--- src/rtl/deserializador_pkg.sv ---
// Shared types and constants for the comma-aligned deserializer family.
// The comma detector is reused by the transmitter-side checker.
package deserializador_pkg;

    localparam int CNT_W = 4;

    localparam logic [9:0] K28_5_RDN = 10'b0011111010;
    localparam logic [9:0] K28_5_RDP = 10'b1100000101;

    typedef enum logic [1:0] {
        BUSCANDO      = 2'd0,
        SINCRONIZANDO = 2'd1,
        ALINEADO      = 2'd2
    } estado_t;

endpackage

--- src/rtl/deserializador_alineado_detector.sv ---
// Combinational comma detector: flags a word equal to COMMA in either
// running disparity (the pattern or its bitwise complement).
module detector_comma #(
    parameter int unsigned      WIDTH = 10,
    parameter logic [WIDTH-1:0] COMMA = 10'b0011111010
) (
    input  logic [WIDTH-1:0] palabra,
    output logic             hit
);

    assign hit = (palabra == COMMA) || (palabra == ~COMMA);

endmodule

--- src/rtl/deserializador_alineado.sv ---
// Serial-to-parallel receiver that finds word boundaries by comma detection,
// declares lock after LOCK_COUNT boundary commas and drops it after LOSS_LIMIT
// misaligned commas.
//
//   state         | meaning
//   BUSCANDO      | hunting for any comma in the bit stream
//   SINCRONIZANDO | comma seen; confirming commas land on the boundary
//   ALINEADO      | locked; one word emitted per boundary
module deserializador_alineado
    import deserializador_pkg::*;
#(
    parameter int unsigned      WIDTH      = 10,
    parameter logic [WIDTH-1:0] COMMA      = K28_5_RDN,
    parameter int unsigned      LOCK_COUNT = 4,
    parameter int unsigned      LOSS_LIMIT = 3
) (
    input  logic             clk,
    input  logic             rst,
    input  logic             enb,
    input  logic             entrada,
    output logic [WIDTH-1:0] salidas,
    output logic             valido,
    output logic             es_comma,
    output logic             alineado
);

    estado_t          state_q, state_d;
    logic [WIDTH-1:0] sr_q;
    logic [CNT_W-1:0] cnt_q, cnt_d;
    logic [CNT_W-1:0] cnt_comma_q, cnt_comma_d;
    logic [CNT_W-1:0] cnt_err_q, cnt_err_d;
    logic             hit;
    logic             frontera;
    logic             captura;

    detector_comma #(
        .WIDTH (WIDTH),
        .COMMA (COMMA)
    ) u_detector (
        .palabra (sr_q),
        .hit     (hit)
    );

    assign frontera = (cnt_q == '0);

    always_comb begin
        state_d     = state_q;
        cnt_d       = (cnt_q == CNT_W'(WIDTH - 1)) ? '0 : cnt_q + 1'b1;
        cnt_comma_d = cnt_comma_q;
        cnt_err_d   = cnt_err_q;
        captura     = 1'b0;

        case (state_q)
            BUSCANDO: begin
                // The comma just found defines phase 0, so the next edge is phase 1.
                if (hit) begin
                    cnt_d       = CNT_W'(1);
                    cnt_comma_d = CNT_W'(1);
                    if (LOCK_COUNT == 1) begin
                        state_d   = ALINEADO;
                        cnt_err_d = '0;
                    end else begin
                        state_d = SINCRONIZANDO;
                    end
                end
            end
            SINCRONIZANDO: begin
                if (frontera) begin
                    if (hit) begin
                        cnt_comma_d = cnt_comma_q + 1'b1;
                        if ((cnt_comma_q + 1'b1) == CNT_W'(LOCK_COUNT)) begin
                            state_d   = ALINEADO;
                            cnt_err_d = '0;
                        end
                    end else begin
                        state_d     = BUSCANDO;
                        cnt_comma_d = '0;
                    end
                end
            end
            ALINEADO: begin
                // A boundary comma wins over error counting.
                if (frontera) begin
                    captura = 1'b1;
                    if (hit) begin
                        cnt_err_d = '0;
                    end
                end else if (hit) begin
                    cnt_err_d = cnt_err_q + 1'b1;
                    if ((cnt_err_q + 1'b1) == CNT_W'(LOSS_LIMIT)) begin
                        state_d     = BUSCANDO;
                        cnt_comma_d = '0;
                    end
                end
            end
            default: begin
                state_d     = BUSCANDO;
                cnt_comma_d = '0;
            end
        endcase
    end

    always_ff @(posedge clk or posedge rst) begin
        if (rst) begin
            state_q     <= BUSCANDO;
            sr_q        <= '0;
            cnt_q       <= '0;
            cnt_comma_q <= '0;
            cnt_err_q   <= '0;
            salidas     <= '0;
            valido      <= 1'b0;
            es_comma    <= 1'b0;
            alineado    <= 1'b0;
        end else if (enb) begin
            state_q     <= state_d;
            sr_q        <= {sr_q[WIDTH-2:0], entrada};
            cnt_q       <= cnt_d;
            cnt_comma_q <= cnt_comma_d;
            cnt_err_q   <= cnt_err_d;
            valido      <= captura;
            es_comma    <= captura & hit;
            alineado    <= (state_d == ALINEADO);
            if (captura) begin
                salidas <= sr_q;
            end
        end else begin
            valido   <= 1'b0;
            es_comma <= 1'b0;
        end
    end

endmodule

--- config.mk ---
export PLATFORM = asap7
export DESIGN_NAME = deserializador_alineado
export DESIGN_NICKNAME = d
export VERILOG_FILES = /design/src/rtl/deserializador_pkg.sv /design/src/rtl/deserializador_alineado_detector.sv /design/src/rtl/deserializador_alineado.sv
export SDC_FILE = /design/constraint.sdc
export NUM_CORES = 1
export LEC_CHECK = 0
export ABC_AREA = 1
export CAP_MARGIN = 20
export CORE_MARGIN = 1
export CORE_UTILIZATION = 35
export CORNER = TC
export CTS_CLUSTER_DIAMETER = 50
export DETAILED_ROUTE_END_ITERATION = 16
export DONT_BUFFER_PORTS = 1
export GPL_ROUTABILITY_DRIVEN = 0
export PLACE_DENSITY_LB_ADDON = 0.3
export REMOVE_ABC_BUFFERS = 1
export SLEW_MARGIN = 25
export SYNTH_ARGS = -nofsm -noshare
export SYNTH_HDL_FRONTEND = slang
export SYNTH_SLANG_ARGS = --single-unit
export TNS_END_PERCENT = 10
--- constraint.sdc ---
# times in ps, capacitances in fF
create_clock -name clk -period 283 [get_ports clk]
set_clock_uncertainty 5 [all_clocks]
set_input_delay 56.6 -clock clk [delete_from_list [all_inputs] [get_ports clk]]
set_output_delay 56.6 -clock clk [all_outputs]
set_load 2 [all_outputs]
-- Word level (Yosys, flattened, before mapping)
Cells that the tools add are included.
- flip-flop bits (word level): 37
- word-level logic and storage cells: 64
- add/subtract/negate cells: 3
- eq/ne operators: 15
- muxes and demuxes: 29
- bitwise logic cells: 1
- reductions and logical operators: 7
- operators by type and width (cell ; count):
    $mux 4 ; 15
    $mux 2 ; 7
    $ne 2x2->1 const B ; 7
    $add 4x1->4 const B ; 3
    $pmux 4 s3 ; 1
    $reduce_and 6->1 ; 2
    $eq 10x10->1 const B ; 1
    $eq 10x8->1 const B ; 1
    $pmux 4 s2 ; 1
    $pmux 2 s3 ; 1
    $eq 2x2->1 const B ; 2
    $eq 4x2->1 const B ; 1
    $eq 4x3->1 const B ; 1
    $eq 4x4->1 const B ; 1
    $logic_not 4->1 ; 1
    $mux 1 ; 4
    $eq 2x1->1 const B ; 1
    $logic_not 2->1 ; 1
    $reduce_and 2->1 ; 1
    $reduce_bool 2->1 ; 1
    $and 1x1->1 ; 1
    $logic_or 1x1->1 ; 1

-- Logic depth before layout (Yosys ltp)
Gate-level depths: netlist of the first run.
- depth in word-level cells: 7
- depth in mapped cells: 9
- mapped depth without buffers: 9

-- Cells and area by module
A second synthesis of the first run with hierarchy kept.
- cells, all modules: 233
- area total of the unflattened synthesis: 31.070 um^2
- modules (own cells, without submodules) (module ; times used ; cells each ; area each (um^2) ; sequential area each (um^2)):
    deserializador_alineado ; 1 ; 214 ; 29.291 ; 13.647
    detector_comma ; 1 ; 19 ; 1.779 ; 0.000

-- Least setup slack after synthesis of the first run
OpenSTA, ideal clock, no wires.
- path kind: reg-to-reg
- start point: register sr_q[1]
- end point: register alineado
- library setup time: 23.7 ps
- data arrival time: 229.9 ps
- required time: 254.3 ps
- slack: 24.3 ps
- stages on the path, launching flop included: 9
- buffers on the path: 0
- period minus slack after synthesis: 258.7 ps
- path through: DFFASRHQNx1 > INVx2 > NAND2x1 > NOR2x1 > NAND3x1 > NAND2x2 > AOI21x1 > NOR2x1 > AOI21x1
- cells in the longest elaborated chain, start to end: 6
- ends and longest elaborated chain (element ; RTL line ; source):
    start, declared ; deserializador_alineado.sv:28 ; logic [WIDTH-1:0] sr_q;
    start signal, assigned ; deserializador_alineado.sv:116 ; sr_q <= {sr_q[WIDTH-2:0], entrada};
    $eq 10x8->1 / $eq 10x10->1 (equally long branches) ; deserializador_alineado_detector.sv:11 ; assign hit = (palabra == COMMA) || (palabra == ~COMMA);
    $logic_or 1x1->1 (*) ; deserializador_alineado_detector.sv:11 ;
    $mux 2 (on tied branches) ; deserializador_alineado.sv:88, deserializador_alineado.sv:69 ;
    $mux 2 (on tied branches) ; deserializador_alineado.sv:83, deserializador_alineado.sv:68 ;
    $pmux 2 s3 (*) ; deserializador_alineado.sv:53 ; case (state_q)
    $eq 2x2->1 (*) ; deserializador_alineado.sv:122 ; alineado <= (state_d == ALINEADO);
    end signal, assigned ; deserializador_alineado.sv:122 ;
    end, declared ; deserializador_alineado.sv:24 ; output logic alineado
Every way passes the cells marked *; elsewhere a longest branch is shown, timed or not.
A chain may end at the register's enable or synchronous reset.

-- Worst setup path after layout of the first run
- start point: register sr_q[4]
- end point: register alineado
The elaborated chain is that of the path after synthesis.

==> flow_metrics.env, run 1 <==
export IMPL_status="finished, final reports clean"
export IMPL_critPathArrivalTime_ps=301
export IMPL_regArea_um2=13.65
export IMPL_die_area_um2=135.3
export IMPL_rows=35
export IMPL_start_util_pct=35.96
export IMPL_post_place_ws_ps=9.187
export IMPL_vias_per_cell=5.529
export IMPL_die_w_um=11.63
export IMPL_path_clk_slew_ps=35
export IMPL_grt_pass1_vias=1829
export IMPL_final_setup_worst_slack_ps=11.22
export IMPL_synth_cell_type_count=26
export IMPL_critPathCaptureType="flip-flop"
export IMPL_avgSynthCellArea_um2=0.1348
export IMPL_cp_start_kind="flip-flop"
export IMPL_instances_no_fill=380
export IMPL_h_tree_depth=2
export IMPL_critPathMaxFanout=5
export IMPL_drt_antenna_violating_nets=0
export IMPL_ys_seq_area_share_pct=42.01
export IMPL_synthToLayoutAreaGrowth_pct=19.79
export IMPL_timing_slew_headroom_pct=65.00
export IMPL_hold_class="input pin to flip-flop"
export IMPL_nFillCells=511
export IMPL_regToRegSetupSlack_ps=11
export IMPL_tightest_slew_ps=112.0
export IMPL_core_area_um2=90.32
export IMPL_finalHoldViolCount=0
export IMPL_drt_pass1_iterations=4
export IMPL_slowest_stage="DFFASRHQNx1"
export IMPL_peakVddDrop_v=0.003311
export IMPL_hpwlAfterDp_um=379.5
export IMPL_grt_pass1_wl_um=877
export IMPL_syn_inst=241
export IMPL_fin_util_pct=43.08
export IMPL_wirelength_um=532
export IMPL_cts_tree="built"
export IMPL_grt_usage_pct=4.987
export IMPL_io_buffers=0
export IMPL_cp_cell_sequence="NAND2x2 > NOR2x2 > NAND3x1 > NAND2x2 > AOI21x1 > NOR2x1 > AOI21x1"
export IMPL_worstSetupPathType="flip-flop to flip-flop"
export IMPL_die_y_um=11.63
export IMPL_root_buffer="BUFx2"
export IMPL_worstHoldPathCells=2
export IMPL_use_m4_pct=1.242
export IMPL_wl_per_cell_um=1.400
export IMPL_grt_remaining_overflow=0
export IMPL_dp_cells=352
export IMPL_power_total_w=0.0004987
export IMPL_leakagePower_nw=26.25
export IMPL_cts_sinks=36
export IMPL_fmax_mhz=3679
export IMPL_numCtsBuffers=5
export IMPL_ys_ff_latch=36
export IMPL_worstPathRequired_ps=313
export IMPL_via_count=2101
export IMPL_cts_path_max_buffers=2
export IMPL_fin_crit_sh_pct=96.04
export IMPL_antenna_cells=0
export IMPL_nets=313
export IMPL_drcViolationCount=0
export IMPL_multi_input_area_um2=16.04
export IMPL_synth_warnings=1
export IMPL_setup_violations=0
export IMPL_rsz0062_at_grt="yes"
export IMPL_use_m3_pct=9.167
export IMPL_maxCapViolCount=0
export IMPL_insertion_delay_ps=53
export IMPL_ios=17
export IMPL_gr_usage_m2_pct=12.59
export IMPL_syn_area_um2=32.48
export IMPL_drt_iter0_markers=47
export IMPL_cpPeakStageDelay_ps=86
export IMPL_slew_violations=0
export IMPL_r2r_cells=7
export IMPL_top_usage_layer="M2"
export IMPL_grt_max_degree=37
export IMPL_powerDensity_mw_per_mm2=12810
export IMPL_period_minus_slack_ps=271.8
export IMPL_drive_above_1_share_pct=24.52
## routing by layer
| metal | wire [µm] | vias to the layer above |
|---|---|---|
| M3 | 247 | 76 |
| M5 | 13 | 0 |
| M6 | 0 | 0 |
| M4 | 29 | 14 |
| M7 | 0 | - |
| M1 | - | 838 |
| M2 | 242 | 1173 |
## area by class of cell
| type | count | share of cell area (%) |
|---|---|---|
| Clock buffer | 7 | 1.574 |
| Clock inverter | 1 | 0.2248 |
| Inverter | 43 | 5.170 |
| Multi-Input combinational cell | 154 | 41.21 |
| Sequential cell | 36 | 35.07 |
| Tap cell | 70 | 5.245 |
| Tie cell | 36 | 4.046 |
| Timing Repair Buffer | 33 | 7.456 |
## sequential cells by signal, summed over array words and instances, names as in the netlist
name / cells
salidas: 10
sr_q: 10
cnt_comma_q: 4
cnt_err_q: 4
cnt_q: 4
alineado: 1
es_comma: 1
state_q: 1
valido: 1
## critical path: cells and delay by family (launching register included)
kind               cells  cell delay, ps
and+or+nand+nor        5             110
DFF                    1              86
AOI/OAI and AO/OA      2              51
## layout by cell type (no fill, tap or decap), types with 2 or more instances in the layout
| cell type | count |
|---|---|
| AND2x2 | 9 |
| AND4x1 | 2 |
| AO21x1 | 23 |
| AOI21x1 | 11 |
| BUFx2 | 13 |
| BUFx3 | 24 |
| BUFx6f | 2 |
| DFFASRHQNx1 | 36 |
| INVx1 | 35 |
| INVx2 | 7 |
| NAND2x1 | 22 |
| NAND2x2 | 5 |
| NAND3x1 | 8 |
| NOR2x1 | 45 |
| NOR2x2 | 6 |
| OA21x2 | 2 |
| OAI21x1 | 9 |
| OR3x1 | 3 |
| TIEHIx1 | 36 |
| XOR2x2 | 4 |
## worst paths after layout
check | startpoint | to
min | enb | sr_q[8]
min reg2reg | cnt_err_q[1] | cnt_err_q[1]
max reg2reg | sr_q[4] | alineado
min in group asynchronous | rst | cnt_q[1]
max | sr_q[4] | alineado
max in group asynchronous | rst | sr_q[9]
## through the flow
stage	TNS, ps	instance area [µm²]	hold WS [ps]
after global placement	0	36.51	51.02
after CTS	0	37.35	1.172
after detailed placement	0	36.51	50.93
after global routing	-1.755	38.91	0.2889
after floorplan	0	33.27	47.57
final	0	38.91	3.526
## power by group
part,total (W),switching [W],internal [W]
clock network,0.0000862,0.0000513,0.0000349
registers,0.000213,0.0000367,0.000176
logic,0.000200,0.000109,0.0000907
total,0.000499,0.000197,0.000302
## cells in the mapped netlist, drive strengths merged
cell type / instances / share of area, %
AOI21: 11 / 3.9
OR3: 3 / 0.81
BUF: 7 / 2.3
AOI22: 1 / 0.45
NOR2: 51 / 15
OAI22: 1 / 0.45
AND4: 2 / 0.63
AO21: 23 / 6.2
AND2: 9 / 2.4
TIEHI: 1 / 0.13
DFFASRHQN: 36 / 42
XOR2: 4 / 2.0
OA21: 2 / 0.63
NOR3: 1 / 0.49
NAND2: 27 / 8.2
NAND3: 9 / 4.8
OAI21: 9 / 3.2
OR4: 1 / 0.31
INV: 43 / 6.2
## cells by family after synthesis
logic type / count (synthesis) / share of synthesized area [%]
xor gates and xnor gates: 4 / 1.975
AOI/OAI and AO/OA: 47 / 14.90
other: 1 / 0.1346
buffers and inverters: 50 / 8.483
and+or+nand+nor: 103 / 32.50
DFF: 36 / 42.01
## timing repair
action                                 CTS  global route
endpoints found under the hold margin   10             5
setup buffers                            0            13
hold buffers                             2             5
setup endpoints to repair                0             6
resized for setup                        0             0
(Power assumes the default switching activity.)
==> run 2, diff against run 1 <==
--- a/config.mk
+++ b/config.mk
@@ -5,17 +5,19 @@
 export SDC_FILE = /design/constraint.sdc
 export NUM_CORES = 1
 export LEC_CHECK = 0
-export ABC_AREA = 1
+export ABC_AREA = 0
 export CAP_MARGIN = 20
 export CORE_MARGIN = 1
 export CORE_UTILIZATION = 35
 export CORNER = TC
 export CTS_CLUSTER_DIAMETER = 50
+export CTS_CLUSTER_SIZE = 30
 export DETAILED_ROUTE_END_ITERATION = 16
 export DONT_BUFFER_PORTS = 1
 export GPL_ROUTABILITY_DRIVEN = 0
 export PLACE_DENSITY_LB_ADDON = 0.3
 export REMOVE_ABC_BUFFERS = 1
+export SKIP_LAST_GASP = 1
 export SLEW_MARGIN = 25
 export SYNTH_ARGS = -nofsm -noshare
 export SYNTH_HDL_FRONTEND = slang
==> run 2 against run 1 <==
First-iteration DRC count is 8.5% lower. Die area decreased by 5.4%. Worst hold slack improved by 1.3 ps. Non-clock buffer count decreased by 8. Critical path type unchanged. Largest cell class unchanged. Largest power group unchanged.
==> flow_metrics.env, run 2 <==
export IMPL_status="finished, final reports clean"
export IMPL_min_from="enb"
export IMPL_cts_sinks=36
export IMPL_leakagePower_nw=25.96
export IMPL_ys_seq_area_share_pct=44.91
export IMPL_io_buffers=0
export IMPL_cts_resized_gates=0
export IMPL_path_clk_slew_ps=34
export IMPL_synthTopCellsByArea="DFFASRHQNx1 45%, NAND2x1 7.8%, OA21x2 7.4%"
export IMPL_critPathArrivalTime_ps=320
export IMPL_antenna_cells=0
export IMPL_synth_warnings=1
export IMPL_worstHoldPathCells=2
export IMPL_regToRegSetupSlack_ps=7
export IMPL_synth_flop_cell="DFFASRHQNx1"
export IMPL_maxUsedRoutingLayer="M5"
export IMPL_m4_length_um=40
export IMPL_h_tree_depth=2
export IMPL_rr_startpoint="sr_q[5]"
export IMPL_r2r_cells=6
export IMPL_critPathCaptureType="flip-flop"
export IMPL_timing_slew_headroom_pct=65.01
export IMPL_insertion_delay_ps=54
export IMPL_die_w_um=11.32
export IMPL_final_common_cell="INVx1"
export IMPL_yosys_cell_count_top_type="INVx1"
export IMPL_grt_pass1_vias=1842
export IMPL_start_util_pct=35.64
export IMPL_vias_per_cell=6.103
export IMPL_setup_violations=0
export IMPL_drt_pass1_iterations=2
export IMPL_maxCapViolCount=0
export IMPL_grt_usage_pct=5.394
export IMPL_period_minus_slack_ps=275.9
export IMPL_place_area_um2=34.64
export IMPL_wirelength_um=535
export IMPL_synth_commonest_cells="39 x INVx1, 36 x DFFASRHQNx1, 27 x NAND2x1"
export IMPL_rsz0062_at_grt="no"
export IMPL_peakVddDrop_v=0.003308
export IMPL_grt_pass1_wl_um=876
export IMPL_m2_length_um=223
export IMPL_cts_tree="built"
export IMPL_critPathMaxFanout=12
export IMPL_grt_max_degree=37
export IMPL_synth_cell_type_count=36
export IMPL_die_area_um2=128.1
export IMPL_mostFrequentLayoutCells="39 x INVx1, 36 x DFFASRHQNx1, 36 x TIEHIx1"
export IMPL_synth_top_cell_area_share_pct=44.91
export IMPL_hpwlAfterDp_um=375.2
export IMPL_nets=274
export IMPL_worstPathRequired_ps=327
export IMPL_r2r_end="cnt_err_q[3]"
export IMPL_drcViolationCount=0
export IMPL_fmax_mhz=3624
export IMPL_synthToLayoutAreaGrowth_pct=17.90
export IMPL_die_y_um=11.32
export IMPL_wl_per_cell_um=1.578
export IMPL_instances_no_fill=339
export IMPL_cts_path_max_buffers=2
export IMPL_tightest_slew_ps=112.0
export IMPL_worstSetupPathType="flip-flop to flip-flop"
export IMPL_cp_start_kind="flip-flop"
export IMPL_root_buffer="BUFx2"
export IMPL_holdWs_ps=4.833
export IMPL_grt_remaining_overflow=0
export IMPL_ios=17
export IMPL_syn_area_um2=30.39
export IMPL_stdcell_area_um2=35.82
export IMPL_numCtsBuffers=5
export IMPL_finalHoldViolCount=0
export IMPL_dr_wl_m3_um=257
export IMPL_ys_ff_latch=36
export IMPL_min_to="sr_q[5]"
export IMPL_reg_top3="salidas x10, sr_q x10"
export IMPL_slew_violations=0
export IMPL_drt_antenna_violating_nets=0
export IMPL_drt_iter0_markers=43
export IMPL_yosysTopAreaCell="DFFASRHQNx1"
export IMPL_rows=34
export IMPL_hold_class="input pin to flip-flop"
export IMPL_avgSynthCellArea_um2=0.1420
export IMPL_async_reset_ff_share_pct=100.0
export IMPL_fin_crit_sh_pct=97.49
export IMPL_via_count=2069
export IMPL_syn_inst=214
export IMPL_drive_above_1_share_pct=32.47
export IMPL_powerDensity_mw_per_mm2=13120
export IMPL_dp_cells=327
export IMPL_core_area_um2=85.26
## run 2: cell families (layout without fill, tap and decap cells)
kind of cell           Yosys count  count (layout)  share of synthesized area, %
AOI/OAI and AO/OA               50              50                         20.68
buffers and inverters           51              73                         9.405
DFF                             36              36                         44.91
other                            1              36                        0.1440
and+or+nand+nor                 76              76                         24.86
## run 2: per-layer routing
layer / vias up / global-route usage [%]
M1: 795 / -
M4: 13 / 1.413
M6: 0 / 0
M7: - / 0
M2: 1189 / 13.17
M3: 72 / 10.28
M5: 0 / 1.599
## run 2: where the power goes
| part | switching [W] | internal [W] | total [W] | leakage, nW |
|---|---|---|---|---|
| registers | 0.0000167 | 0.000183 | 0.000200 | 6.55 |
| clock network | 0.0000540 | 0.0000498 | 0.000104 | 1.08 |
| logic | 0.0000923 | 0.0000745 | 0.000167 | 18.3 |
| total | 0.000163 | 0.000307 | 0.000470 | 26.0 |
## run 2: layout make-up
| cell class | instances | area, µm² |
|---|---|---|
| clock buffer | 7 | 0.7727 |
| clock inverter | 1 | 0.1021 |
| fill | 421 | 49.44 |
| inverter | 40 | 1.764 |
| multi-input combinational | 126 | 13.84 |
| sequential | 36 | 13.65 |
| tap | 68 | 1.983 |
| tie | 36 | 1.575 |
| timing repair buffer | 25 | 2.143 |
## run 2: timing repair
item,CTS,global route
setup buffers,0,1
setup endpoints to repair,0,2
endpoints found under the hold margin,8,0
hold buffers,3,0
## run 2: how the worst max path moves through the flow
stage | from | end | slack, ps | depth (start not counted)
finish | sr_q[5] | cnt_err_q[3] | 7 | 6
global route | sr_q[5] | cnt_comma_q[1] | 0.6 | 5
CTS | sr_q[1] | cnt_err_q[2] | 7 | 6
detailed placement | sr_q[5] | alineado | 13 | 5
global placement | sr_q[6] | alineado | 18 | 5
floorplan | alineado | salidas[0] | -40 | 4
## run 2: metrics by stage
stage	worst slack (ps)	setup TNS, ps	util, %	power, W
final	7.098	0	42.01	0.0004700
after detailed placement	13.43	0	40.63	0.0003698
after global placement	18.50	0	40.63	0.0003684
after global routing	0.6345	0	42.01	0.0004880
after CTS	6.934	0	41.91	0.0004736
after floorplan	-39.77	-448.4	-	0.0003346
## run 2: critical path, stage by stage (launching register included)
cell and delay, ps:
DFFASRHQNx1 76, NOR2x1 16, AND5x1 53, AO22x2 44, BUFx3 29, AND4x2 36, OAI22x1 12
==> run 3, diff against run 2 <==
--- a/config.mk
+++ b/config.mk
@@ -15,11 +15,14 @@
 export DETAILED_ROUTE_END_ITERATION = 16
 export DONT_BUFFER_PORTS = 1
 export GPL_ROUTABILITY_DRIVEN = 0
+export GPL_TIMING_DRIVEN = 0
 export PLACE_DENSITY_LB_ADDON = 0.3
 export REMOVE_ABC_BUFFERS = 1
 export SKIP_LAST_GASP = 1
 export SLEW_MARGIN = 25
 export SYNTH_ARGS = -nofsm -noshare
 export SYNTH_HDL_FRONTEND = slang
+export SYNTH_HIERARCHICAL = 1
+export SYNTH_MINIMUM_KEEP_SIZE = 0
 export SYNTH_SLANG_ARGS = --single-unit
 export TNS_END_PERCENT = 10
==> run 3 against run 2 <==
The run now ends with negative setup slack unresolved. Utilization up 1.1 points. Sequential power down 3%. Non-clock buffer count down 6. Power down 13%. Sequential share of layout area up 3.0 points. Highest routed layer unchanged. Largest power group unchanged. Wire length down 15%.
==> flow_metrics.env, run 3 <==
export IMPL_status="finished with violations"
export IMPL_violations="negative setup slack"
export IMPL_insertion_delay_ps=53
export IMPL_m2_length_um=186
export IMPL_p_sw_w=0.0001400
export IMPL_power_total_w=0.0004076
export IMPL_nets=263
export IMPL_drive_above_1_share_pct=25.38
export IMPL_nFillCells=397
export IMPL_stdcell_area_um2=33.17
export IMPL_synth_top_cell_area_share_pct=48.37
export IMPL_numCtsBuffers=5
export IMPL_critPathMaxFanout=6
export IMPL_drcViolationCount=0
export IMPL_period_minus_slack_ps=329.8
export IMPL_ys_seq_area_share_pct=48.37
export IMPL_die_w_um=10.98
export IMPL_drt_iter0_markers=45
export IMPL_synth_xor_area_share_pct=0
export IMPL_final_setup_worst_slack_ps=-46.77
export IMPL_via_count=1930
export IMPL_tightest_slew_ps=153.8
export IMPL_finalHoldViolCount=0
export IMPL_grt_pass1_vias=1776
export IMPL_reg_top3="salidas x10, sr_q x10"
export IMPL_cts_sinks=36
export IMPL_grt_max_degree=37
export IMPL_die_y_um=10.98
export IMPL_synthToLayoutAreaGrowth_pct=17.57
export IMPL_h_tree_depth=2
export IMPL_async_reset_ff_share_pct=100.0
export IMPL_timing_slew_headroom_pct=51.94
export IMPL_synth_cell_type_count=26
export IMPL_drt_antenna_violating_nets=0
export IMPL_worstPathRequired_ps=326
export IMPL_critPathCaptureType="flip-flop"
export IMPL_m4_length_um=35
export IMPL_io_buffers=0
export IMPL_multi_input_area_um2=11.80
export IMPL_synth_flop_cell="DFFASRHQNx1"
export IMPL_grt_usage_pct=4.898
export IMPL_synth_compound_area_share_pct=20.10
export IMPL_hold_class="input pin to async pin"
export IMPL_hpwlAfterDp_um=301.3
export IMPL_die_area_um2=120.5
export IMPL_yosys_cell_count_top_type="INVx1"
export IMPL_cp_start_kind="flip-flop"
export IMPL_drt_pass1_iterations=2
export IMPL_avgSynthCellArea_um2=0.1356
export IMPL_root_buffer="BUFx2"
export IMPL_peakVddDrop_v=0.002805
export IMPL_syn_area_um2=28.21
export IMPL_worstSetupPathType="flip-flop to flip-flop"
export IMPL_synth_commonest_cells="43 x INVx1, 36 x DFFASRHQNx1, 25 x OA21x2"
export IMPL_ys_ff_latch=36
export IMPL_synthAdderAreaFrac_pct=0
export IMPL_rows=32
export IMPL_synth_comb_area_leader="simple AND/OR/NAND/NOR gates"
export IMPL_core_area_um2=76.98
export IMPL_antenna_cells=0
export IMPL_synth_simple_area_share_pct=21.19
export IMPL_synthTopCellsByArea="DFFASRHQNx1 48%, OA21x2 9.0%, NAND2x1 7.4%"
export IMPL_regArea_um2=13.65
export IMPL_dr_wl_m3_um=226
export IMPL_leakagePower_nw=22.87
export IMPL_place_area_um2=30.63
export IMPL_p_clk_share_pct=21.5
export IMPL_rsz0062_at_grt="yes"
export IMPL_p_int_w=0.0002676
export IMPL_wl_per_cell_um=1.410
export IMPL_synth_warnings=33
export IMPL_powerDensity_mw_per_mm2=12290
export IMPL_grt_remaining_overflow=0
export IMPL_final_common_cell="INVx1"
export IMPL_start_util_pct=36.65
export IMPL_wirelength_um=457
export IMPL_p_seq_share_pct=47.7
export IMPL_setup_violations=19
export IMPL_yosysTopAreaCell="DFFASRHQNx1"
export IMPL_fmax_mhz=3032
export IMPL_critPathArrivalTime_ps=373
export IMPL_cts_tree="built"
export IMPL_vias_per_cell=5.957
export IMPL_maxCapViolCount=0
export IMPL_ios=17
export IMPL_fin_crit_sh_pct=116.5
export IMPL_cts_path_max_buffers=2
export IMPL_grt_pass1_wl_um=780
export IMPL_syn_inst=208
export IMPL_path_clk_slew_ps=36
export IMPL_switching_share_pct=34.35
export IMPL_slew_violations=0
export IMPL_mostFrequentLayoutCells="38 x INVx1, 36 x DFFASRHQNx1, 36 x TIEHIx1"
export IMPL_power_frac_comb_pct=30.8
[run 3: cell types whose count changed in the layout (fill, tap and decap cells not counted), sizes merged, moves of 4 or more]
cell  previous run  this run
AND4            15         6
AO21             6        15
BUF             32        26
NOR2             3         8
OR3              8         4
[run 3: what timing repair did]
action                                  in CTS  in global routing
setup buffers                               10                  6
hold buffers                                 2                  1
hold endpoints to repair                     3                  2
pin swaps                                    7                  4
endpoints found under the setup margin      24                 24
gates resized for setup                      8                  0
[run 3: final cells by class]
cell class / count / area share (%)
flip-flops and latches: 36 / 41.14
clock buffers: 7 / 1.934
inverters: 43 / 5.890
multi-input cells: 118 / 35.56
clock inverters: 1 / 0.2198
repair buffers: 19 / 4.879
tie cells: 36 / 4.747
well taps: 64 / 5.626
[run 3: path summary, 6_finish.rpt]
kind	cells after the start	slack, ps	endpoint	from
worst max-delay path	8	-47	cnt_comma_q[3]	sr_q[3]
worst min-delay path	1	8	salidas[1]	rst
worst max register to register	8	-47	cnt_comma_q[3]	sr_q[3]
worst min register to register	1	63	cnt_q[2]	cnt_q[2]
max in group asynchronous	1	228	sr_q[6]	rst
min in group clk	2	9	sr_q[2]	enb
[run 3: layer usage]
layer | global-route usage, % | up-vias | share of wire (%)
M3 | 9.589 | 71 | 49
M4 | 1.817 | 9 | 7.7
M5 | 1.337 | 0 | 1.8
M6 | 0 | 0 | 0
M1 | - | 748 | -
M2 | 11.22 | 1102 | 41
M7 | 0 | - | 0
[run 3: cells by family (layout without fill, tap and decap cells)]
| family | count (synthesis) | count (layout) |
|---|---|---|
| simple gates | 64 | 64 |
| buf+inv | 53 | 70 |
| flops | 36 | 36 |
| compound gates | 54 | 54 |
| other cells | 1 | 36 |
[run 3: worst max-delay path, stage by stage (launching register included)]
cell and delay [ps]:
DFFASRHQNx1 71, INVx2 17, AND5x1 43, AO32x2 41, NAND2x1 14, OR5x1 49
AO21x2 36, AO21x1 25, AO21x1 21
[run 3: through the flow]
step,TNS [ps],hold slack [ps],utilization (%),setup WS [ps],instances
floorplan,-573.9,46.72,-,-52.99,233
global placement,-1164,53.85,39.77,-75.67,297
detailed placement,-1231,52.10,39.79,-80.36,297
CTS,-528.0,-12.86,42.31,-46.07,317
global route,-707.4,1.101,43.09,-51.73,324
finish,-501.3,8.470,43.09,-46.77,324
[run 3: power by group through the flow]
stage	clock, W	combinational [W]	sequential (W)
after floorplan	0	0.000100	0.000198
after CTS	0.0000899	0.000121	0.000195
final	0.0000876	0.000126	0.000194
after global routing	0.0000943	0.000133	0.000197
after detailed placement	0	0.000108	0.000201
after global placement	0	0.000107	0.000201
